**src/rtl/regarb_pkg.sv**
```systemverilog
// Shared types and helpers for the register-file access arbiter.
// Latency: n/a (declarations only).
// Backpressure: n/a.
package regarb_pkg;

    // Upper bound on the number of requesters the arbiter is built for.
    localparam int REGARB_MAX_REQ = 8;

    // Transaction sequencer states.
    typedef enum logic [1:0] {
        ST_IDLE  = 2'd0,
        ST_ISSUE = 2'd1,
        ST_WAIT  = 2'd2,
        ST_DONE  = 2'd3
    } regarb_state_t;

    // Index width for n items; never narrower than one bit.
    function automatic int REGARB_AW(input int n);
        return (n < 2) ? 1 : $clog2(n);
    endfunction

endpackage

```
**src/rtl/regfile_access_arbiter_rr_arbiter.sv**
```systemverilog
// Round-robin pick among requesters, searching from last winner + 1.
// Latency: purely combinational.
// Backpressure: none; the caller decides when the pick is accepted.
module rr_arbiter
    import regarb_pkg::*;
#(
    parameter int P_ReqCount = 2,
    parameter int IW         = REGARB_AW(P_ReqCount)
) (
    input  logic [P_ReqCount-1:0] req,
    input  logic [IW-1:0]         last_ptr,
    output logic [P_ReqCount-1:0] grant_onehot,
    output logic [IW-1:0]         grant_idx,
    output logic                  any_req
);

    logic          found;
    logic [IW-1:0] cand;

    assign any_req = |req;

    // Walk the requesters starting just after the last winner; first hit wins.
    always_comb begin
        grant_onehot = '0;
        grant_idx    = '0;
        found        = 1'b0;
        cand         = '0;
        for (int off = 1; off <= P_ReqCount; off++) begin
            cand = IW'((int'(last_ptr) + off) % P_ReqCount);
            if (!found && req[cand]) begin
                found              = 1'b1;
                grant_idx          = cand;
                grant_onehot[cand] = 1'b1;
            end
        end
    end

endmodule

```
**src/rtl/regfile_access_arbiter.sv**
```systemverilog
// Round-robin sharing of one register file among several requesters (REGARB_WRITE_PROTECT0_EN rejects writes to address 0).
// Latency: grant 1 cycle after request seen idle; done at +2 (write/error) or +3 (read).
// Backpressure: one transaction in flight; requesters hold fields until their grant pulse.
module regfile_access_arbiter
    import regarb_pkg::*;
#(
    parameter int  P_ReqCount = 2,
    parameter int  P_RegCount = 4,
    parameter int  P_BitWidth = 32,
    localparam int AW         = REGARB_AW(P_RegCount),
    localparam int IW         = REGARB_AW(P_ReqCount)
) (
    input  logic                             In_Clock_50MHz,
    input  logic                             In_Reset,
    input  logic [P_ReqCount-1:0]            In_Req,
    input  logic [P_ReqCount-1:0]            In_Write,
    input  logic [P_ReqCount*AW-1:0]         In_Address,
    input  logic [P_ReqCount*P_BitWidth-1:0] In_WriteData,
    output logic [P_ReqCount-1:0]            Out_Grant,
    output logic [P_ReqCount-1:0]            Out_Done,
    output logic [P_BitWidth-1:0]            Out_ReadData,
    output logic                             Out_Error,
    output logic [AW-1:0]                    Out_RF_Address,
    output logic [P_BitWidth-1:0]            Out_RF_WriteData,
    output logic                             Out_RF_Write,
    output logic                             Out_RF_Read,
    input  logic [P_BitWidth-1:0]            In_RF_ReadData
);

    regarb_state_t           state;
    logic [IW-1:0]           ptr;
    logic [P_ReqCount-1:0]   win_onehot;
    logic                    lat_write;
    logic                    lat_reject;

    logic [P_ReqCount-1:0]   arb_onehot;
    logic [IW-1:0]           arb_idx;
    logic                    arb_any;

    logic                    sel_write;
    logic [AW-1:0]           sel_addr;
    logic [P_BitWidth-1:0]   sel_wdata;
    logic                    sel_reject;

    rr_arbiter #(
        .P_ReqCount (P_ReqCount),
        .IW         (IW)
    ) u_rr_arbiter (
        .req          (In_Req),
        .last_ptr     (ptr),
        .grant_onehot (arb_onehot),
        .grant_idx    (arb_idx),
        .any_req      (arb_any)
    );

    // Select the winner's fields and decide up front whether it will be rejected.
    always_comb begin
        sel_write  = In_Write[arb_idx];
        sel_addr   = In_Address[int'(arb_idx)*AW +: AW];
        sel_wdata  = In_WriteData[int'(arb_idx)*P_BitWidth +: P_BitWidth];
        sel_reject = (int'(sel_addr) >= P_RegCount);
`ifdef REGARB_WRITE_PROTECT0_EN
        if (sel_write && (sel_addr == '0)) begin
            sel_reject = 1'b1;
        end
`endif
    end

    // Sequencer: arbitrate, issue one strobe, optionally wait for read data, report done.
    always_ff @(posedge In_Clock_50MHz or posedge In_Reset) begin
        if (In_Reset) begin
            state            <= ST_IDLE;
            ptr              <= IW'(P_ReqCount - 1);
            win_onehot       <= '0;
            lat_write        <= 1'b0;
            lat_reject       <= 1'b0;
            Out_Grant        <= '0;
            Out_Done         <= '0;
            Out_ReadData     <= '0;
            Out_Error        <= 1'b0;
            Out_RF_Address   <= '0;
            Out_RF_WriteData <= '0;
            Out_RF_Write     <= 1'b0;
            Out_RF_Read      <= 1'b0;
        end else begin
            // Pulse outputs fall back to zero unless a state below raises them.
            Out_Grant    <= '0;
            Out_Done     <= '0;
            Out_Error    <= 1'b0;
            Out_RF_Write <= 1'b0;
            Out_RF_Read  <= 1'b0;
            case (state)
                ST_IDLE, ST_DONE: begin
                    if (arb_any) begin
                        ptr        <= arb_idx;
                        win_onehot <= arb_onehot;
                        lat_write  <= sel_write;
                        lat_reject <= sel_reject;
                        Out_Grant  <= arb_onehot;
                        // RF address/data only move when a strobe goes with them.
                        if (!sel_reject) begin
                            Out_RF_Address   <= sel_addr;
                            Out_RF_WriteData <= sel_wdata;
                            Out_RF_Write     <= sel_write;
                            Out_RF_Read      <= !sel_write;
                        end
                        state <= ST_ISSUE;
                    end else begin
                        state <= ST_IDLE;
                    end
                end
                ST_ISSUE: begin
                    if (lat_write || lat_reject) begin
                        Out_Done     <= win_onehot;
                        Out_Error    <= lat_reject;
                        Out_ReadData <= '0;
                        state        <= ST_DONE;
                    end else begin
                        state <= ST_WAIT;
                    end
                end
                ST_WAIT: begin
                    Out_ReadData <= In_RF_ReadData;
                    Out_Done     <= win_onehot;
                    state        <= ST_DONE;
                end
                default: state <= ST_IDLE;
            endcase
        end
    end

endmodule
```
**config.mk**
```make
export PLATFORM = asap7
export DESIGN_NAME = regfile_access_arbiter
export DESIGN_NICKNAME = d
export VERILOG_FILES = /design/src/rtl/regarb_pkg.sv /design/src/rtl/regfile_access_arbiter_rr_arbiter.sv /design/src/rtl/regfile_access_arbiter.sv
export SDC_FILE = /design/constraint.sdc
export NUM_CORES = 1
export LEC_CHECK = 0
export BUFFER_PORTS_ARGS = -buffer_cell BUFx2_ASAP7_75t_R
export CORE_MARGIN = 0.5
export CORE_UTILIZATION = 41
export CORNER = BC
export DETAILED_ROUTE_END_ITERATION = 8
export PLACE_DENSITY_LB_ADDON = 0.05
export SLEW_MARGIN = 25
export SYNTH_ARGS = -nofsm -noshare
export SYNTH_HDL_FRONTEND = slang
export SYNTH_SLANG_ARGS = --single-unit
```
**constraint.sdc**
```tcl
# times in ps, capacitances in fF
create_clock -name In_Clock_50MHz -period 640 [get_ports In_Clock_50MHz]
set_clock_uncertainty 10 [all_clocks]
set_input_delay 32 -clock In_Clock_50MHz [delete_from_list [all_inputs] [get_ports In_Clock_50MHz]]
set_output_delay 32 -clock In_Clock_50MHz [all_outputs]
set_load 0.5 [all_outputs]
```
==> metrics.log, run 1 <==
INFO  metric period_needed = between 300 and 400 ps
INFO  metric reg_to_reg_start = state[0]
INFO  metric grt.overflow.total = 0
INFO  metric setup_viol = 0
INFO  metric post-cts-setup-buffer-count = 0
INFO  metric critPathMaxStageDelay = 112 ps
INFO  metric dp.final_hpwl = 794 um
INFO  metric clkLatencyLatePin = about 46 ps
INFO  metric m2Wirelength = 387 um
INFO  metric syn_inst = approximately 340
INFO  metric synth_top_area_cell = DFFASRHQNx1_ASAP7_75t_R
INFO  metric setup_tns = 0 ps
INFO  metric die-height = about 12 um
INFO  metric drcViolationCount = 0
INFO  metric leakagePower = 0.0343 uW
INFO  metric synth_largest_type_area_fraction = 0.557
INFO  metric cpLargestDelayFamily = flip-flops
INFO  metric sw_frac_of_total = 0.376
INFO  metric cp_num_buf_inv = 2
INFO  metric hold_path_startpoint = In_Write[0]
INFO  metric syn_avg_cell_area = ~0.16 um2
INFO  metric post_synth_instance_area = around 53 um2
INFO  metric slew_headroom = 0.457
INFO  metric sort_of_element_at_the_start_of_the_critical_path = flip-flop
INFO  metric fp.dieW = 12.4 um
INFO  metric cts_root_buf = BUFx4_ASAP7_75t_R
INFO  metric cp.required = about 670 ps
INFO  metric finalHoldViolations = 0
INFO  metric filler_cell_count = 713
INFO  metric cp_num_cells = 6
INFO  metric grt_first_pass_wirelength = roughly 1900 um
INFO  metric ff2ff_setup_slack = 323 ps
INFO  metric timing.rr.end = Out_RF_WriteData[9]
INFO  metric m4_length = around 120 um
INFO  metric via_count = 4652
INFO  metric antenna_cells = 0
INFO  metric fraction_of_final_layout_cells_with_drive_strength_greater_than_1 = 0.455
INFO  metric path_cells = XNOR2x1 > OAI21x1 > BUFx3 > AOI21x1 > AOI22x1 > BUFx2
INFO  metric tritoncts = done
INFO  metric drt_first_pass_iters = 4
INFO  metric irDropWorstVdd = 0.00560 V
INFO  metric detail_route.vias_per_cell = 5.90
INFO  metric starting_density = 0.425
INFO  metric floorplan.core_area = 125 um2
INFO  metric post_synth_num_cell_types = 21
INFO  metric detail_route.iter0.violations = 99
INFO  metric globalplace.congestion = 0.552
INFO  metric crit_path_end_kind = flip-flop
INFO  metric cts_made_buffers = 9
INFO  metric yosysMostFrequentCell = INVx1_ASAP7_75t_R
INFO  metric timing.critical_path.from = state[0]
INFO  metric hold_path_class = primary input to flip-flop
INFO  metric timing.fmax = 3150 MHz
INFO  metric grt_start_max_net_pins = 45
INFO  metric top_signal_layer_used = M5
INFO  metric wl_per_cell = 1.49 um
INFO  metric place.port_buffers = 177
INFO  metric power.density_cell_area = 13100 nW/um2
INFO  metric seqPwrFrac = 0.352
INFO  metric synthTopCellsByCount = INVx1_ASAP7_75t_R (79), DFFASRHQNx1_ASAP7_75t_R (78), AOI21x1_ASAP7_75t_R (38)
INFO  metric path_class = flip-flop to flip-flop
INFO  metric power_frac_comb = 0.524
INFO  metric final_net_count = 808
INFO  metric cp_slowest_cell = DFFASRHQNx1_ASAP7_75t_R
INFO  metric outcome = complete, no violations
INFO  metric clock_network_fraction_of_design_power = 0.123
INFO  metric worstHoldPathCells = 3
INFO  metric total_power = 1060 uW
INFO  metric synth-seq-area-share = 0.557
INFO  metric m3_length = 603 um
INFO  metric global_route.usage.total = 0.0950
INFO  metric clk_path_buf_depth = 2
INFO  metric most_used_dff_post_synth = DFFASRHQNx1_ASAP7_75t_R
INFO  metric syn_to_final_growth = 51.8%
INFO  metric route.final.wire_length = 1180 um
INFO  metric cts.htree.levels = 3
INFO  metric number_of_placed_i_o_pins = 179
INFO  metric dieArea = roughly 150 um2
INFO  metric synthArstFlopShare = 1.00
INFO  metric yosys_register_bits = 78
INFO  metric critical_path.max_fanout = 36
INFO  metric row_count = 41
INFO  metric clk_transition_reported_paths = 18 ps
INFO  metric crit_arrival = 351 ps
INFO  metric first_global_vias = 4615
INFO  metric rsz0062_at_grt = false
INFO  metric cell_internal_pwr = around 660 uW
INFO  metric ff2ff_path_depth = 6
INFO  metric max_cap_violations = 0
INFO  metric power.switching = 397 uW
INFO  metric yosys-top-cells-area = DFFASRHQNx1_ASAP7_75t_R (56%), AOI22x1_ASAP7_75t_R (9.3%), AOI21x1_ASAP7_75t_R (8.3%)
INFO  metric final-max-slew-violation-count = 0
INFO  metric antenna_left = 0
INFO  metric tightestPinTransition = between 150 and 200 ps
INFO  metric ys_warn_count = 1
INFO  metric clk_sink_count = 78
INFO  metric critPathCapture = Out_RF_WriteData[9]
INFO  metric timing.final.crit_share = 0.496
-- kinds of logic (layout without fill, tap and decap cells) --
family,after synthesis,count (layout),synth area share
XOR/XNOR,1,1,0.00330
buffers and inverters,105,396,0.106
AND/OR/NAND/NOR,41,41,0.0676
other,2,79,0.00165
flip-flops,78,78,0.557
AO/OA/AOI/OAI,112,112,0.264
-- state kept, by name (all words and copies together) (netlist names) --
name              flops
Out_RF_Read           1
Out_RF_Address        2
Out_RF_Write          1
lat_write             1
Out_Done              2
state                 2
ptr                   1
Out_RF_WriteData     32
win_onehot            2
Out_Grant             2
Out_ReadData         32
-- stage by stage --
| stage | util | setup WS, ps | hold slack (ps) | cell area, um2 | std cells |
|---|---|---|---|---|---|
| finish | 0.645 | 323 | 1.30 | 80.6 | 789 |
| global route | 0.645 | 311 | 0.0664 | 80.6 | 789 |
| CTS | 0.638 | 331 | 0.322 | 79.7 | 777 |
| detailed placement | 0.560 | 350 | 28.4 | 69.9 | 653 |
| global placement | 0.560 | 352 | 28.3 | 69.9 | 653 |
| floorplan | - | 393 | 17.6 | 56.5 | 416 |
-- layout by cell type, fill, tap and decap left out --
| cell | netlist | final |
|---|---|---|
| AND2x2_ASAP7_75t_R | 1 | 1 |
| AO21x1_ASAP7_75t_R | 2 | 2 |
| AO32x1_ASAP7_75t_R | 32 | 32 |
| AOI211x1_ASAP7_75t_R | 1 | 1 |
| AOI21x1_ASAP7_75t_R | 38 | 38 |
| AOI22x1_ASAP7_75t_R | 34 | 34 |
| BUFx12_ASAP7_75t_R | 0 | 1 |
| BUFx2_ASAP7_75t_R | 16 | 298 |
| BUFx3_ASAP7_75t_R | 7 | 4 |
| BUFx4_ASAP7_75t_R | 0 | 9 |
| BUFx8_ASAP7_75t_R | 0 | 3 |
| DFFASRHQNx1_ASAP7_75t_R | 78 | 78 |
| INVx1_ASAP7_75t_R | 79 | 78 |
| INVx2_ASAP7_75t_R | 0 | 1 |
| INVx3_ASAP7_75t_R | 0 | 2 |
| NAND2x1_ASAP7_75t_R | 36 | 36 |
| NOR2x1_ASAP7_75t_R | 3 | 3 |
| OA211x2_ASAP7_75t_R | 1 | 1 |
| OA21x2_ASAP7_75t_R | 2 | 2 |
| OAI21x1_ASAP7_75t_R | 2 | 2 |
| OR3x1_ASAP7_75t_R | 1 | 1 |
| TIEHIx1_ASAP7_75t_R | 1 | 78 |
| TIELOx1_ASAP7_75t_R | 1 | 1 |
| XNOR2x1_ASAP7_75t_R | 1 | 1 |
-- power groups by stage --
stage / combinational [uW] / clock (uW) / sequential [uW]
after detailed placement: 467 / 0 / 376
after CTS: 551 / 132 / 372
after global placement: 460 / 0 / 376
after floorplan: 366 / 0 / 361
after global routing: 585 / 137 / 377
final: 554 / 130 / 372
-- worst min-delay path by stage --
stage / endpoint / slack (ps)
after detailed placement: Out_RF_WriteData[18] / 28
after floorplan: Out_Grant[0] / 18
after CTS: Out_RF_Read / 0.3
after global routing: Out_RF_WriteData[22] / 0.07
after global placement: Out_RF_WriteData[9] / 28
final: Out_RF_Read / 1
-- cell type report --
class / instances / area [um2] / area share
clock buffers: 14 / 1.75 / 0.0217
clock inverters: 2 / 0.146 / 0.00181
inverters: 79 / 3.47 / 0.0431
multi-input cells: 154 / 17.8 / 0.221
flip-flops and latches: 78 / 29.6 / 0.367
well taps: 82 / 2.39 / 0.0297
tie cells: 79 / 3.46 / 0.0429
repair buffers: 301 / 22.0 / 0.273
-- worst reg2reg max path: stages (launching register included) --
cell and delay, ps:
DFFASRHQNx1_ASAP7_75t_R 112, XNOR2x1_ASAP7_75t_R 49, OAI21x1_ASAP7_75t_R 18, BUFx3_ASAP7_75t_R 38
AOI21x1_ASAP7_75t_R 56, AOI22x1_ASAP7_75t_R 13, BUFx2_ASAP7_75t_R 19
-- layer usage --
layer | GRT usage | vias to the layer above
M2 | 0.195 | 2440
M5 | 0.0400 | 0
M7 | 0 | -
M4 | 0.0306 | 102
M1 | - | 1771
M3 | 0.201 | 339
M6 | 0 | 0
-- what timing repair did --
action	4_1_cts	5_1_grt
hold endpoints to repair	74	12
resized for setup	0	0
hold buffers	108	12
Note: power is estimated with default switching activity, not from simulation.
==> inputs of run 2 (changes only) <==
==> constraint.sdc (replaced) <==
# times in ps, capacitances in fF
create_clock -name In_Clock_50MHz -period 270 [get_ports In_Clock_50MHz]
set_clock_uncertainty 10 [all_clocks]
set_input_delay 13.5 -clock In_Clock_50MHz [delete_from_list [all_inputs] [get_ports In_Clock_50MHz]]
set_output_delay 13.5 -clock In_Clock_50MHz [all_outputs]
set_load 0.5 [all_outputs]
==> run 2 against run 1 <==
Net effect:
- the flow now finishes with violations (negative hold slack)
- global-route usage increased by 0.55 points
- sequential power rose by 130%
- non-clock buffer count rose by 188
- combinational power rose to 2.9 times the previous value
- routed wire length up 21%
- final area increased by 17%
- final cell count is 24% higher
- first-iteration DRC count shrank 5.1%
==> metrics.log, run 2 (synthesized netlist as in run 1, its figures left out) <==
INFO  metric outcome = finished, violations left
INFO  metric failed_checks = negative hold slack
INFO  metric clk_path_buf_depth = 2
INFO  metric detail_route.vias_per_cell = 5.66
INFO  metric power_frac_comb = 0.578
INFO  metric fp.dieW = 12.4 um
INFO  metric max_cap_violations = 0
INFO  metric slew_headroom = 0.643
INFO  metric layout_commonest_cell = BUFx2_ASAP7_75t_R
INFO  metric post-cts-setup-buffer-count = 0
INFO  metric cp.required = 294 ps
INFO  metric critPathCapture = Out_RF_WriteData[6]
INFO  metric final_net_count = around 1000
INFO  metric dieArea = approximately 150 um2
INFO  metric period_needed = 230 ps
INFO  metric irDropWorstVdd = between 0.015 and 0.02 V
INFO  metric clkLatencyLatePin = about 46 ps
INFO  metric total_power = 2750 uW
INFO  metric power.density_cell_area = 29100 nW/um2
INFO  metric clk_transition_reported_paths = 17 ps
INFO  metric cell_internal_pwr = 1720 uW
INFO  metric drcViolationCount = 0
INFO  metric route.final.wire_length = 1430 um
INFO  metric layout_common_cells = BUFx2_ASAP7_75t_R (481), DFFASRHQNx1_ASAP7_75t_R (78), TIEHIx1_ASAP7_75t_R (78), INVx1_ASAP7_75t_R (78), AOI21x1_ASAP7_75t_R (38)
INFO  metric dp_worst_setup_slack = 64.9 ps
INFO  metric die-height = roughly 12 um
INFO  metric ff2ff_setup_slack = 40 ps
INFO  metric place.port_buffers = roughly 180
INFO  metric global_route.usage.total = 0.101
INFO  metric dp.final_hpwl = 833 um
INFO  metric hold-worst-slack = -15.4 ps
INFO  metric timing.critical_path.from = state[1]
INFO  metric crit_arrival = 254 ps
INFO  metric crit_path_end_kind = flip-flop
INFO  metric reg_to_reg_start = state[1]
INFO  metric setup_viol = 0
INFO  metric sw_frac_of_total = 0.374
INFO  metric cts_root_buf = BUFx4_ASAP7_75t_R
INFO  metric row_count = 41
INFO  metric antenna_left = 0
INFO  metric worstHoldPathCells = 4
INFO  metric timing.fmax = 4350 MHz
INFO  metric clock_network_fraction_of_design_power = 0.109
INFO  metric tritoncts = done
INFO  metric detail_route.iter0.violations = 94
INFO  metric seqPwrFrac = 0.312
INFO  metric leakagePower = 0.0430 uW
INFO  metric timing.final.ws_setup = roughly 40 ps
INFO  metric antenna_cells = 0
INFO  metric globalplace.congestion = approximately 0.57
INFO  metric reg.largest.list = Out_RF_WriteData (32), Out_ReadData (32)
INFO  metric critical_path.max_fanout = 28
INFO  metric path_class = flip-flop to flip-flop
INFO  metric setup_tns = 0 ps
INFO  metric sort_of_element_at_the_start_of_the_critical_path = flip-flop
INFO  metric via_count = 5534
INFO  metric wl_per_cell = between 1 and 1.5 um
INFO  metric starting_density = 0.425
INFO  metric hold_path_class = primary input to flip-flop
INFO  metric ff2ff_path_depth = 7
INFO  metric rsz0062_at_grt = false
INFO  metric floorplan.core_area = 125 um2
INFO  metric grt_start_max_net_pins = 45
INFO  metric grt_first_pass_wirelength = 1990 um
INFO  metric grt.overflow.total = 0
INFO  metric drt_first_pass_iters = 4
INFO  metric final-max-slew-violation-count = 0
INFO  metric syn_to_final_growth = 77.8%
INFO  metric clk_sink_count = 78
INFO  metric cts_made_buffers = 9
INFO  metric tightestPinTransition = 114 ps
INFO  metric cts.htree.levels = 3
INFO  metric fraction_of_final_layout_cells_with_drive_strength_greater_than_1 = 0.570
INFO  metric timing.final.crit_share = 0.851
INFO  metric power.switching = 1030 uW
INFO  metric number_of_placed_i_o_pins = 179
INFO  metric timing.rr.end = Out_RF_WriteData[6]
INFO  metric finalHoldViolations = 6
INFO  metric first_global_vias = 4674
## run 2: final cells by class
cell class	count	area, um2
fillers	632	30.5
repair buffers	489	35.9
inverters	79	3.47
well taps	82	2.39
clock inverters	2	0.160
clock buffers	14	1.65
tie cells	79	3.46
multi-input cells	154	17.8
flip-flops and latches	78	29.6
## run 2: power groups by stage
| stage | clock network, uW | registers [uW] | logic [uW] |
|---|---|---|---|
| 3_3_place_gp | 0 | 867 | 1120 |
| 4_1_cts | 303 | 858 | 1370 |
| 3_5_place_dp | 0 | 868 | 1130 |
| 5_1_grt | 316 | 870 | 1670 |
| 2_1_floorplan | 0 | 855 | 867 |
| 6_report | 301 | 860 | 1590 |
## run 2: worst min-delay path by stage
stage               slack, ps              start              endpoint
finish                    -15   In_WriteData[48]  Out_RF_WriteData[16]
global route              -16   In_WriteData[46]  Out_RF_WriteData[14]
floorplan                -0.9          In_Req[1]          Out_Grant[0]
detailed placement         18          In_Req[1]          Out_Grant[0]
global placement           18          In_Req[1]          Out_Grant[0]
CTS                       -29  In_RF_ReadData[9]       Out_ReadData[9]
## run 2: per-layer routing
metal	vias up	global-route usage	wire, um
M1	2148	-	-
M2	2865	0.209	446
M3	418	0.216	780
M4	103	0.0324	143
M5	0	0.0351	61
M6	0	0	0
M7	-	0	0
## run 2: timing repair
item                      in CTS  in global routing
hold buffers                 138                164
hold endpoints to repair     104                 86
resized for setup              0                  0
## run 2: critical path, cell delays in order (launching register included)
cell and delay [ps]:
DFFASRHQNx1_ASAP7_75t_R 51, XNOR2x1_ASAP7_75t_R 26, OAI21x1_ASAP7_75t_R 15, BUFx3_ASAP7_75t_R 48, AOI21x1_ASAP7_75t_R 15, BUFx2_ASAP7_75t_R 19, AOI22x1_ASAP7_75t_R 9, BUFx2_ASAP7_75t_R 16
## run 2: per-stage QoR
step	cells	area, um2	hold WS, ps	utilization
6_report	977	94.4	-15.4	0.756
5_1_grt	977	94.4	-15.9	0.756
4_1_cts	813	82.4	-29.0	0.660
3_5_place_dp	659	70.6	17.6	0.565
3_3_place_gp	659	70.6	17.6	0.565
2_1_floorplan	416	56.5	-0.908	-
==> inputs of run 3 (changes only) <==
--- a/config.mk
+++ b/config.mk
@@ -6,8 +6,10 @@
 export NUM_CORES = 1
 export LEC_CHECK = 0
 export BUFFER_PORTS_ARGS = -buffer_cell BUFx2_ASAP7_75t_R
+export CELL_PAD_IN_SITES_DETAIL_PLACEMENT = 1
+export CELL_PAD_IN_SITES_GLOBAL_PLACEMENT = 1
 export CORE_MARGIN = 0.5
-export CORE_UTILIZATION = 41
+export CORE_UTILIZATION = 34
 export CORNER = BC
 export DETAILED_ROUTE_END_ITERATION = 8
 export PLACE_DENSITY_LB_ADDON = 0.05
==> run 3 against run 2 <==
Net effect:
- the flow still finishes with violations (negative hold slack)
- sequential power is 0.7% higher
- sequential share of layout area fell by 0.22 points
- critical path depth stayed put
- highest routed layer unchanged
==> metrics.log, run 3 (synthesized netlist as in run 1, its figures left out) <==
INFO  metric outcome = finished, violations left
INFO  metric failed_checks = negative hold slack
INFO  metric timing.final.crit_share = 0.952
INFO  metric fraction_of_final_layout_cells_with_drive_strength_greater_than_1 = 0.571
INFO  metric crit_arrival = 292 ps
INFO  metric layout_commonest_cell = BUFx2_ASAP7_75t_R
INFO  metric number_of_placed_i_o_pins = ~180
INFO  metric post_cts_resized = 0
INFO  metric clk_transition_reported_paths = 18 ps
INFO  metric detail_route.iter0.violations = 90
INFO  metric period_needed = 257 ps
INFO  metric detail_route.vias_per_cell = ~5.7
INFO  metric grt_first_pass_wirelength = 2240 um
INFO  metric timing.rr.end = Out_RF_WriteData[21]
INFO  metric cpLargestDelayFamily = buffers and inverters
INFO  metric sort_of_element_at_the_start_of_the_critical_path = flip-flop
INFO  metric path_cells = XNOR2x1 > OAI21x1 > BUFx6f > AOI21x1 > BUFx2 > AOI22x1 > BUFx2
INFO  metric path_class = flip-flop to flip-flop
INFO  metric cell_internal_pwr = about 1700 uW
INFO  metric grt_start_max_net_pins = 42
INFO  metric irDropWorstVdd = 0.00828 V
INFO  metric cts_root_buf = BUFx4_ASAP7_75t_R
INFO  metric dieArea = 182 um2
INFO  metric clk_sink_count = 78
INFO  metric slew_headroom = 0.561
INFO  metric reg_to_reg_start = state[0]
INFO  metric power.switching = 1050 uW
INFO  metric layout_common_cells = BUFx2_ASAP7_75t_R (484), DFFASRHQNx1_ASAP7_75t_R (78), TIEHIx1_ASAP7_75t_R (78), INVx1_ASAP7_75t_R (78), AOI21x1_ASAP7_75t_R (38)
INFO  metric setup_tns = 0 ps
INFO  metric tightestPinTransition = about 140 ps
INFO  metric final_net_count = 999
INFO  metric hold_path_startpoint = In_WriteData[60]
INFO  metric tritoncts = done
INFO  metric finalHoldViolations = 5
INFO  metric cts_made_buffers = 9
INFO  metric starting_density = 0.344
INFO  metric timing.fmax = 3890 MHz
INFO  metric grt.overflow.total = 0
INFO  metric row_count = 46
INFO  metric min_delay_endpoint = Out_RF_WriteData[28]
INFO  metric crit_path_end_kind = flip-flop
INFO  metric placed_area = 71.0 um2
INFO  metric critical_path.max_fanout = 32
INFO  metric hold_path_class = primary input to flip-flop
INFO  metric clkLatencyLatePin = 46 ps
INFO  metric power.density_cell_area = 29200 nW/um2
INFO  metric cts.htree.levels = 3
INFO  metric rsz0062_at_grt = false
INFO  metric final-max-slew-violation-count = 0
INFO  metric antenna_left = 0
INFO  metric antenna_cells = 0
INFO  metric reg.largest.list = Out_RF_WriteData (32), Out_ReadData (32)
INFO  metric wl_per_cell = 1.66 um
INFO  metric via_count = 5619
INFO  metric post-cts-setup-buffer-count = 0
INFO  metric max_cap_violations = 0
INFO  metric route.final.wire_length = 1650 um
INFO  metric floorplan.core_area = 154 um2
INFO  metric critPathMaxStageDelay = 66 ps
INFO  metric ff2ff_setup_slack = 13 ps
INFO  metric first_global_vias = 5094
INFO  metric drt_first_pass_iters = 4
INFO  metric dp.final_hpwl = 922 um
INFO  metric die-height = between 10 and 15 um
INFO  metric global_route.usage.total = 0.0955
INFO  metric clk_path_buf_depth = 2
INFO  metric drcViolationCount = 0
INFO  metric crit_path_top_cell_by_count = BUFx2_ASAP7_75t_R
INFO  metric fp.dieW = 13.5 um
INFO  metric cp_num_buf_inv = 3
INFO  metric globalplace.congestion = 0.554
INFO  metric timing.final.ws_setup = about 13 ps
INFO  metric leakagePower = 0.0433 uW
INFO  metric sw_frac_of_total = 0.377
INFO  metric place.port_buffers = about 180
INFO  metric clock_network_fraction_of_design_power = 0.112
INFO  metric final_design_area_no_fill = around 95 um2
INFO  metric cp.required = 305 ps
INFO  metric hold-worst-slack = -16.1 ps
INFO  metric ff2ff_path_depth = 7
INFO  metric seqPwrFrac = 0.312
INFO  metric cp_slowest_cell = DFFASRHQNx1_ASAP7_75t_R
INFO  metric worstHoldPathCells = 4
INFO  metric setup_viol = 0
INFO  metric syn_to_final_growth = 79.1%
INFO  metric total_power = 2780 uW
INFO  metric dp_worst_setup_slack = between 40 and 50 ps
INFO  metric power_frac_comb = 0.576
[run 3: cell types whose count changed in the layout (fill, tap and decap cells not counted), sizes merged]
cell / before / now
BUF: 503 / 506
[run 3: worst min-delay path, delay by kind of cell]
kind,cells,cell delay (ps)
buffers and inverters,2,25
AOI/OAI and AO/OA,2,16
[run 3: worst max-delay path by stage]
stage	start	end	slack (ps)	cells after the start
floorplan	In_Reset	ptr	42	1
global placement	state[0]	Out_RF_WriteData[12]	51	5
detailed placement	state[0]	Out_RF_WriteData[12]	48	5
CTS	state[0]	Out_RF_WriteData[15]	26	7
global route	state[0]	Out_RF_WriteData[21]	4	7
finish	state[0]	Out_RF_WriteData[21]	13	7
[run 3: power by group through the flow]
| stage | Clock (uW) | Sequential, uW | Combinational [uW] |
|---|---|---|---|
| after floorplan | 0 | 855 | 867 |
| after global placement | 0 | 874 | 1120 |
| after detailed placement | 0 | 875 | 1140 |
| after CTS | 313 | 865 | 1400 |
| after global routing | 329 | 878 | 1680 |
| final | 310 | 866 | 1600 |
[run 3: area by class of cell]
type                    instances  area [um2]
well taps                      92        2.68
clock inverters                 2       0.146
repair buffers                492        36.2
clock buffers                  14        1.71
multi-input cells             154        17.8
inverters                      79        3.47
fillers                      1305        59.2
flip-flops and latches         78        29.6
tie cells                      79        3.46
[run 3: metrics by stage]
| step | cells | util |
|---|---|---|
| after floorplan | 416 | - |
| after global placement | 669 | 0.460 |
| after detailed placement | 669 | 0.460 |
| after CTS | 824 | 0.538 |
| after global routing | 990 | 0.616 |
| final | 990 | 0.616 |
[run 3: metal layers]
metal | global-route usage | wire (um)
M2 | 0.192 | 589
M3 | 0.203 | 867
M4 | 0.0310 | 127
M5 | 0.0396 | 64
M6 | 0 | 0
M7 | 0 | 0
[run 3: repair_timing]
action | 4_1_cts | 5_1_grt
setup endpoints to repair | 0 | 0
hold buffers | 139 | 166
endpoints found under the hold margin | 113 | 103
